==> src/rtl/contador_banco_param_if.sv <==
// Readback port of the counter bank: request/index in, registered response out.
// Latency: response valid one cycle after request acceptance; not a pipeline stage itself.
// Backpressure: busy high while a read is in flight; req during busy is dropped.
// Signals: req/idx (master->slave); data/ovf/err/valid/busy (slave->master).
interface contador_banco_param_if #(
  parameter int IDX_W = 3,
  parameter int CNT_W = 5
);
  logic             req;
  logic [IDX_W-1:0] idx;
  logic [CNT_W-1:0] data;
  logic             ovf;
  logic             err;
  logic             valid;
  logic             busy;

  modport master (
    output req, idx,
    input  data, ovf, err, valid, busy
  );

  modport slave (
    input  req, idx,
    output data, ovf, err, valid, busy
  );
endinterface

==> src/rtl/contador_banco_param.sv <==
// Bank of NUM_CH event counters (wrap or saturate, sticky overflow) polled by index.
// Latency: req accepted at edge N, valid high for one cycle from edge N+1; one read per 3 cycles.
// Backpressure: busy in S_CAP/S_RESP; req seen while busy is dropped, never queued.
// Ports: clk, reset (async active-low), inc[NUM_CH] per-channel strobes, idle freezes
// counting only, rd = readback interface (slave modport).
// Optional feature: define CONTADOR_CLR_ON_READ_EN for clear-on-read of the channel read.
module contador_banco_param #(
  parameter int NUM_CH   = 5,
  parameter int CNT_W    = 5,
  parameter int IDX_W    = 3,
  parameter bit SATURATE = 1'b0
) (
  input  logic              clk,
  input  logic              reset,
  input  logic [NUM_CH-1:0] inc,
  input  logic              idle,
  contador_banco_param_if.slave rd
);

  typedef enum logic [1:0] {
    S_IDLE = 2'd0,
    S_CAP  = 2'd1,
    S_RESP = 2'd2
  } state_t;

  state_t state_q;
  state_t state_d;

  logic [CNT_W-1:0]  cnt_q [NUM_CH];
  logic [NUM_CH-1:0] ovf_flag_q;

  logic [CNT_W-1:0]  sel_cnt;
  logic              sel_ovf;
  logic              in_range;
  logic              accept;
  logic [NUM_CH-1:0] clr_vec;

  logic [CNT_W-1:0]  snap_cnt;
  logic              snap_ovf;
  logic              snap_err;
  logic [CNT_W-1:0]  data_q;
  logic              ovf_q;
  logic              err_q;

  assign accept   = (state_q == S_IDLE) && rd.req;
  // Extra bit so the compare still works when NUM_CH == 2**IDX_W.
  assign in_range = ({1'b0, rd.idx} < (IDX_W + 1)'(NUM_CH));

  // Read mux over the pre-edge counter state; an out-of-range index selects nothing
  // and therefore yields zeros, which is exactly the error response payload.
  always_comb begin
    sel_cnt = '0;
    sel_ovf = 1'b0;
    for (int k = 0; k < NUM_CH; k++) begin
      if (rd.idx == IDX_W'(k)) begin
        sel_cnt = cnt_q[k];
        sel_ovf = ovf_flag_q[k];
      end
    end
  end

`ifdef CONTADOR_CLR_ON_READ_EN
  always_comb begin
    clr_vec = '0;
    for (int k = 0; k < NUM_CH; k++) begin
      clr_vec[k] = accept && in_range && (rd.idx == IDX_W'(k));
    end
  end
`else
  assign clr_vec = '0;
`endif

  // Counters. A clear-on-read that coincides with an increment keeps that event
  // (loads 1), since the snapshot only reports the pre-edge value.
  always_ff @(posedge clk or negedge reset) begin
    if (!reset) begin
      for (int k = 0; k < NUM_CH; k++) begin
        cnt_q[k] <= '0;
      end
      ovf_flag_q <= '0;
    end else begin
      for (int k = 0; k < NUM_CH; k++) begin
        if (clr_vec[k]) begin
          cnt_q[k]      <= (!idle && inc[k]) ? CNT_W'(1) : '0;
          ovf_flag_q[k] <= 1'b0;
        end else if (!idle && inc[k]) begin
          if (&cnt_q[k]) begin
            ovf_flag_q[k] <= 1'b1;
            cnt_q[k]      <= SATURATE ? cnt_q[k] : '0;
          end else begin
            cnt_q[k] <= cnt_q[k] + CNT_W'(1);
          end
        end
      end
    end
  end

  // FSM: state register.
  always_ff @(posedge clk or negedge reset) begin
    if (!reset) begin
      state_q <= S_IDLE;
    end else begin
      state_q <= state_d;
    end
  end

  // FSM: next state.
  always_comb begin
    state_d = state_q;
    case (state_q)
      S_IDLE:  state_d = rd.req ? S_CAP : S_IDLE;
      S_CAP:   state_d = S_RESP;
      S_RESP:  state_d = S_IDLE;
      default: state_d = S_IDLE;
    endcase
  end

  // FSM: outputs. Decoded from the state so a reset drops them without a clock.
  always_comb begin
    rd.valid = (state_q == S_RESP);
    rd.busy  = (state_q != S_IDLE);
  end

  // Snapshot at acceptance, response registers loaded on leaving S_CAP; the
  // response registers hold their value after valid drops.
  always_ff @(posedge clk or negedge reset) begin
    if (!reset) begin
      snap_cnt <= '0;
      snap_ovf <= 1'b0;
      snap_err <= 1'b0;
      data_q   <= '0;
      ovf_q    <= 1'b0;
      err_q    <= 1'b0;
    end else begin
      if (accept) begin
        snap_cnt <= sel_cnt;
        snap_ovf <= sel_ovf;
        snap_err <= !in_range;
      end
      if (state_q == S_CAP) begin
        data_q <= snap_cnt;
        ovf_q  <= snap_ovf;
        err_q  <= snap_err;
      end
    end
  end

  assign rd.data = data_q;
  assign rd.ovf  = ovf_q;
  assign rd.err  = err_q;

endmodule

==> src/flat_wrapper.sv <==
// flat-port wrapper written by rule: the top's interface ports become plain ports
module contador_banco_param_flat 
#(
  parameter int NUM_CH   = 5,
  parameter int CNT_W    = 5,
  parameter int IDX_W    = 3,
  parameter bit SATURATE = 1'b0
)
  (clk, reset, inc, idle, rd_req, rd_idx, rd_data, rd_ovf, rd_err, rd_valid, rd_busy);
  contador_banco_param_if #(.IDX_W(IDX_W), .CNT_W(CNT_W)) rd_i ();
  input  logic clk;
  input  logic reset;
  input  logic [NUM_CH-1:0] inc;
  input  logic idle;
  input wire logic [$bits(rd_i.req)-1:0] rd_req;
  input wire logic [$bits(rd_i.idx)-1:0] rd_idx;
  output wire logic [$bits(rd_i.data)-1:0] rd_data;
  output wire logic [$bits(rd_i.ovf)-1:0] rd_ovf;
  output wire logic [$bits(rd_i.err)-1:0] rd_err;
  output wire logic [$bits(rd_i.valid)-1:0] rd_valid;
  output wire logic [$bits(rd_i.busy)-1:0] rd_busy;
  assign rd_i.req = rd_req;
  assign rd_i.idx = rd_idx;
  assign rd_data = rd_i.data;
  assign rd_ovf = rd_i.ovf;
  assign rd_err = rd_i.err;
  assign rd_valid = rd_i.valid;
  assign rd_busy = rd_i.busy;
  contador_banco_param #(.NUM_CH(NUM_CH), .CNT_W(CNT_W), .IDX_W(IDX_W), .SATURATE(SATURATE)) u_core (.clk(clk), .reset(reset), .inc(inc), .idle(idle), .rd(rd_i));
endmodule
==> config.mk <==
export PLATFORM = asap7
export DESIGN_NAME = contador_banco_param_flat
export DESIGN_NICKNAME = d
export VERILOG_FILES = /design/src/rtl/contador_banco_param_if.sv /design/src/rtl/contador_banco_param.sv /design/src/flat_wrapper.sv
export SDC_FILE = /design/constraint.sdc
export NUM_CORES = 1
export LEC_CHECK = 0
export BUFFER_PORTS_ARGS = -buffer_cell BUFx2_ASAP7_75t_R
export CAP_MARGIN = 15
export CORE_MARGIN = 1
export CORE_UTILIZATION = 57
export CORNER = WC
export DETAILED_ROUTE_END_ITERATION = 8
export GPL_ROUTABILITY_DRIVEN = 0
export PLACE_DENSITY = 0.78
export SKIP_CTS_REPAIR_TIMING = 1
export SYNTH_ARGS = -nofsm -noshare
export SYNTH_HDL_FRONTEND = slang
export SYNTH_SLANG_ARGS = --single-unit
==> constraint.sdc <==
# times in ps, capacitances in fF
create_clock -name clk -period 540 [get_ports clk]
set_clock_uncertainty 5 [all_clocks]
set_input_delay 81 -clock clk [delete_from_list [all_inputs] [get_ports clk]]
set_output_delay 81 -clock clk [all_outputs]
set_load 0.5 [all_outputs]
==> reports/qor.csv, run 1 <==
metric,value,unit
ant_nets,0,
syn_inst,200,
r2r_cells,3,
ys_types,23,
n_antenna_cell,0,
cpMaxStageDelayCell,DFFASRHQNx1,
firstDrtPassIters,3,
htree_num_levels,2,
regToRegSetupSlack,187,ps
path_max_fanout,3,
reg2reg_from,u_core.cnt_q[10],
die_y,9.55,µm
tritoncts,done,
syn_area,32.5,µm²
tightest_slew,257,ps
drt-initial-drc-count,36,
die-area,91.1,µm²
cpPeakStageDelay,118,ps
fp.dieW,9.55,µm
area_growth,16.5,%
slew_headroom,19.6,%
routed_wl,474,µm
yosys.area.top_type_share,53.7,%
clock_path_buffers,2,
synth_top_area_cell,DFFASRHQNx1,
grt_usage,7.19,%
startpoint,u_core.state_q[1],
fin_crit_sh,70.5,%
drc_errors,0,
fin_area,37.8,µm²
holdCritPathClass,in2async,
synthTopCellsByCount,"DFFASRHQNx1 (46), INVx1 (20), AND2x2 (18), OR3x1 (17), XOR2x2 (15)",
grt_pass1_vias,1897,
fmax,2.63,GHz
setup_tns,0,ps
slew_violations,0,
clk_pin_slew_worst_paths,59,ps
synth_compound_area_share,13.7,%
rsz0062_at_grt,no,
vias,1941,
crit_type,reg2out,
synth_warnings,1,
synthAdderAreaFrac,0,%
instances_no_fill,322,
cp-start-kind,flop,
pin_count,21,
overflow,0,
finalHoldViolations,0,
layout.nets,279,
fill_cells,283,
yosys-top-cells-area,"DFFASRHQNx1 (54%), XOR2x2 (7.4%), AND2x2 (4.9%)",
numPortBuffers,20,
synth-simple-area-share,20.0,%
reg2reg_to,u_core.cnt_q[14],
clkLatencyLatePin,81,ps
crit_buf_inv,2,
async_flop_share,100,%
period_minus_slack,381,ps
cp.arrival,295,ps
grt_max_degree,41,
dp_hpwl,374,µm
synth_comb_area_leader,simple AND/OR/NAND/NOR gates,
powerDensity,7320,nW/µm²
cts.sinks,46,
viasPerCell,6.03,
placedCellCount,314,
crit_family,flip-flops,
routedWlPerCell,1.47,µm
vdd_drop_max,0.00151,V
place_area,37.0,µm²
core_area,54.7,µm²
synth_ff_type,DFFASRHQNx1,
yosysSeqAreaShare,53.7,%
crit_required,454,ps
grt_pass1_wl,821,µm
start_util,59.3,%
fin_total_pwr,0.277,mW
endpoint_kind,output port,
synth_xor_area_share,7.91,%
ys_ff_latch,46,
clockRootBuffer,BUFx2,
status,"finished, final reports clean",
yosysMostFrequentCell,DFFASRHQNx1,
crit_chain,"INVx1, AND2x2, BUFx2",
cellLeakagePower,311,nW
drive_gt1_share,31.0,%
numCtsBuffers,5,
cap_violations,0,
finalSetupViolCount,0,
synth_area_per_cell,0.162,µm²
num_rows,27,
how the worst max path moves through the flow:
| stage | to | slack [ps] | cells past startpoint |
|---|---|---|---|
| after floorplan | u_core.cnt_q[24] | 205 | 4 |
| after global placement | u_core.cnt_q[14] | 170 | 4 |
| after detailed placement | u_core.cnt_q[9] | 166 | 4 |
| after CTS | rd_valid | 156 | 3 |
| after global routing | rd_valid | 144 | 3 |
| final | rd_valid | 159 | 3 |
logic make-up (layout without fill, tap and decap cells):
family / after synthesis / count (layout)
AND/OR/NAND/NOR: 71 / 71
flip-flops: 46 / 46
AO/OA/AOI/OAI: 39 / 39
buffers and inverters: 27 / 50
XOR/XNOR: 16 / 16
other: 1 / 46
where the power goes:
part	switching [mW]	total (mW)	internal (mW)
combinational	0.0297	0.0814	0.0515
clock	0.0229	0.0427	0.0198
sequential	0.0304	0.153	0.122
total	0.0830	0.277	0.194
sequential cells by signal, indices dropped and copies added (netlist names):
signal             count
u_core.cnt_q          25
u_core.ovf_flag_q      5
u_core.rd.data         5
u_core.rd.err          1
u_core.rd.ovf          1
u_core.snap_cnt        5
u_core.snap_err        1
u_core.snap_ovf        1
u_core.state_q         2
area by class of cell:
cell class                 count  area (µm²)  area share [%]
timing repair buffer          21        1.53            4.05
clock buffer                   8       0.816            2.16
inverter                      21       0.962            2.54
tie                           46        2.01            5.32
tap                           54        1.57            4.16
multi-input combinational    126        13.5            35.7
sequential                    46        17.4            46.1
metrics by stage:
stage | worst slack (ps) | util (%) | hold slack (ps)
3_3_place_gp | 170 | 67.6 | 75.5
5_1_grt | 144 | 69.1 | 36.9
6_report | 159 | 69.1 | 38.8
3_5_place_dp | 166 | 67.6 | 76.4
2_1_floorplan | 205 | - | 47.8
4_1_cts | 156 | 69.1 | 38.5
metal layers:
metal	GRT usage, %	vias to the layer above	wire length [µm]
M7	0	-	0
M6	0	0	0
M5	2.74	0	14
M4	2.20	14	40
M3	14.5	81	240
M2	15.8	1084	178
M1	-	762	-
cells in the final DEF, fill, tap and decap left out, types with 9 or more instances in the layout:
cell type / count
AND2x2: 18
BUFx2: 27
DFFASRHQNx1: 46
INVx1: 20
NAND2x1: 9
OA21x2: 12
OAI21x1: 13
OR3x1: 17
OR4x1: 13
TIEHIx1: 46
XOR2x2: 15
(Power assumes the default switching activity.)
==> inputs of run 2 (changes only) <==
==> constraint.sdc (replaced) <==
# times in ps, capacitances in fF
create_clock -name clk -period 390 [get_ports clk]
set_clock_uncertainty 5 [all_clocks]
set_input_delay 58.5 -clock clk [delete_from_list [all_inputs] [get_ports clk]]
set_output_delay 58.5 -clock clk [all_outputs]
set_load 0.5 [all_outputs]
==> reports/qor.csv, run 2 (synthesized netlist as in run 1, its figures left out) <==
metric,value,unit
fin_total_pwr,0.385,mW
cts.sinks,46,
regToRegSetupSlack,37,ps
holdCritPathClass,in2async,
n_antenna_cell,0,
fp.dieW,9.55,µm
worst_slack,32.1,ps
rsz0062_at_grt,no,
grt_pass1_vias,1851,
drive_gt1_share,31.7,%
cpPeakStageDelay,118,ps
core_area,54.7,µm²
overflow,0,
die_y,9.55,µm
slew_violations,0,
tritoncts,done,
status,"finished, final reports clean",
crit_type,reg2out,
period_minus_slack,358,ps
fin_crit_sh,91.8,%
cap_violations,0,
routedWlPerCell,1.46,µm
numPortBuffers,20,
routed_wl,473,µm
vias,1959,
ant_nets,0,
fill_cells,298,
layout.nets,282,
crit_chain,"INVx1, AND2x2, BUFx2",
drc_errors,0,
die-area,91.1,µm²
slew_headroom,46.4,%
clkLatencyLatePin,81,ps
fmax,2.79,GHz
clock_path_buffers,2,
place_ws,39.4,ps
fin_area,38.1,µm²
viasPerCell,6.03,
finalHoldViolations,0,
postLayoutCoreUtil,69.6,%
tightest_slew,172,ps
area_growth,17.3,%
instances_no_fill,325,
numCtsBuffers,5,
holdWs,1.79,ps
largest_register_ffs,25,
htree_num_levels,2,
num_rows,27,
path_max_fanout,3,
endpoint_kind,output port,
grt_pass1_wl,817,µm
powerDensity,10100,nW/µm²
grt_max_degree,27,
placedCellCount,316,
cellLeakagePower,315,nW
regMostFlops,u_core.cnt_q,
place_area,37.2,µm²
clk_pin_slew_worst_paths,61,ps
firstDrtPassIters,2,
setup_tns,0,ps
start_util,59.3,%
pin_count,21,
cp.arrival,294,ps
crit_required,327,ps
cp-start-kind,flop,
cpMaxStageDelayCell,DFFASRHQNx1,
drt-initial-drc-count,23,
dp_hpwl,373,µm
grt_usage,7.12,%
finalSetupViolCount,0,
vdd_drop_max,0.00226,V
clockRootBuffer,BUFx2,
final_cell_mix,"DFFASRHQNx1 (46), TIEHIx1 (46), BUFx2 (29)",
## run 2: cell types whose count changed in the layout (fill, tap and decap cells not counted), sizes merged
| cell | change |
|---|---|
| BUF | +3 |
## run 2: per-layer routing
| layer | vias up | wire length (µm) | track usage, % |
|---|---|---|---|
| M1 | 768 | - | - |
| M6 | 0 | 0 | 0 |
| M7 | - | 0 | 0 |
| M3 | 84 | 229 | 13.4 |
| M2 | 1093 | 183 | 16.5 |
| M5 | 0 | 15 | 2.30 |
| M4 | 14 | 45 | 2.85 |
## run 2: worst paths after layout
path | from | endpoint | depth (start not counted)
hold reg to reg | u_core.ovf_flag_q[0] | u_core.ovf_flag_q[0] | 1
hold / removal | reset | u_core.cnt_q[7] | 2
max in group asynchronous | reset | u_core.rd.data[0] | 3
min in group clk | inc[0] | u_core.cnt_q[20] | 4
setup / recovery | u_core.state_q[1] | rd_valid | 3
setup reg to reg | u_core.cnt_q[10] | u_core.cnt_q[14] | 3
## run 2: critical path, delay by kind of cell, from the launching register on
| family | cells | cell delay [ps] |
|---|---|---|
| and+or+nand+nor | 1 | 35 |
| DFF | 1 | 118 |
| buffers and inverters | 2 | 61 |
## run 2: report_power, final
part | switching (mW) | total [mW] | internal (mW)
logic | 0.0409 | 0.113 | 0.0718
registers | 0.0428 | 0.212 | 0.169
clock network | 0.0325 | 0.0599 | 0.0274
total | 0.116 | 0.385 | 0.268
## run 2: layout make-up
cell class                      count  area (µm²)  share of cell area (%)
Multi-Input combinational cell    126        13.5                    35.4
Tap cell                           54        1.57                    4.13
Tie cell                           46        2.01                    5.28
Sequential cell                    46        17.4                    45.8
Timing Repair Buffer               24        1.79                    4.71
Clock buffer                        8       0.816                    2.14
Inverter                           21       0.962                    2.53
==> inputs of run 3 (changes only) <==
--- a/config.mk
+++ b/config.mk
@@ -8,11 +8,11 @@
 export BUFFER_PORTS_ARGS = -buffer_cell BUFx2_ASAP7_75t_R
 export CAP_MARGIN = 15
 export CORE_MARGIN = 1
-export CORE_UTILIZATION = 57
+export CORE_UTILIZATION = 40
 export CORNER = WC
 export DETAILED_ROUTE_END_ITERATION = 8
 export GPL_ROUTABILITY_DRIVEN = 0
-export PLACE_DENSITY = 0.78
+export PLACE_DENSITY = 0.7
 export SKIP_CTS_REPAIR_TIMING = 1
 export SYNTH_ARGS = -nofsm -noshare
 export SYNTH_HDL_FRONTEND = slang
==> reports/qor.csv, run 3 (synthesized netlist as in run 1, its figures left out) <==
metric,value,unit
drive_gt1_share,31.7,%
period_minus_slack,355,ps
regArea,17.4,µm²
firstDrtPassIters,2,
endpoint_kind,output port,
crit_required,327,ps
multi_input_area,13.5,µm²
start_util,40.6,%
slew_headroom,47.7,%
layout.nets,283,
regMostFlops,u_core.cnt_q,
status,"finished, final reports clean",
postLayoutCoreUtil,48.2,%
final_cell_mix,"DFFASRHQNx1 (46), TIEHIx1 (46), BUFx2 (29)",
fill_cells,434,
finalSetupViolCount,0,
cellLeakagePower,316,nW
clock_path_buffers,2,
numCtsBuffers,5,
tritoncts,done,
clkLatencyLatePin,80,ps
clockRootBuffer,BUFx2,
drt-initial-drc-count,48,
grt_pass1_vias,1814,
cap_violations,0,
overflow,0,
dp_hpwl,390,µm
htree_num_levels,2,
holdCritPathClass,in2async,
fin_crit_sh,91.1,%
setup_tns,0,ps
fin_total_pwr,0.384,mW
grt_max_degree,26,
crit_type,reg2out,
cp-start-kind,flop,
clk_pin_slew_worst_paths,59,ps
numPortBuffers,20,
finalHoldViolations,0,
fin_area,38.5,µm²
cp.arrival,292,ps
n_antenna_cell,0,
drc_errors,0,
tightest_slew,167,ps
path_max_fanout,3,
powerDensity,9970,nW/µm²
grt_usage,5.28,%
place_ws,38.6,ps
die-area,121,µm²
vdd_drop_max,0.00215,V
core_area,79.9,µm²
place_area,37.6,µm²
routedWlPerCell,1.46,µm
fp.dieW,11.0,µm
vias,1956,
num_rows,33,
viasPerCell,5.80,
cts.sinks,46,
rsz0062_at_grt,no,
die_y,11.0,µm
slew_violations,0,
pin_count,21,
fmax,2.82,GHz
routed_wl,491,µm
worst_slack,34.9,ps
grt_pass1_wl,834,µm
largest_register_ffs,25,
area_growth,18.5,%
ant_nets,0,
==> run 3: power by group <==
group / switching, mW / leakage [nW] / internal (mW)
Combinational: 0.0412 / 181 / 0.0720
Clock: 0.0316 / 13.2 / 0.0272
Sequential: 0.0420 / 121 / 0.169
==> run 3: per-stage QoR <==
stage | instances | hold WS, ps
after CTS | 336 | -16.8
final | 337 | 3.42
after global routing | 337 | 5.53
after global placement | 329 | 77.4
after detailed placement | 329 | 77.1
after floorplan | 245 | 25.3
==> run 3: worst max-delay path, stage by stage, from the launching register on <==
cell and delay [ps]:
DFFASRHQNx1 116, INVx1 36, AND2x2 35, BUFx2 25
==> run 3: final timing paths <==
path	to	startpoint	slack, ps	depth (start not counted)
hold reg to reg	u_core.ovf_flag_q[3]	u_core.ovf_flag_q[3]	76	1
min in group clk	u_core.cnt_q[0]	inc[4]	19	4
setup / recovery	rd_valid	u_core.state_q[1]	35	3
hold / removal	u_core.rd.ovf	reset	3	2
setup reg to reg	u_core.cnt_q[14]	u_core.cnt_q[10]	42	3
max in group asynchronous	u_core.ovf_flag_q[0]	reset	241	3
==> run 3: area by class of cell <==
class | count | share of cell area (%)
Tie cell | 46 | 5.23
Inverter | 21 | 2.50
Tap cell | 66 | 5.00
Timing Repair Buffer | 25 | 4.85
Multi-Input combinational cell | 126 | 35.1
Sequential cell | 46 | 45.3
Clock buffer | 7 | 2.01
==> run 3: routing by layer <==
layer / track usage, % / routed length, µm / vias up
M1: - / - / 769
M2: 12.4 / 209 / 1100
M3: 10.3 / 237 / 73
M4: 1.92 / 34 / 14
M5: 1.24 / 10 / 0
M6: 0 / 0 / 0
M7: 0 / 0 / -
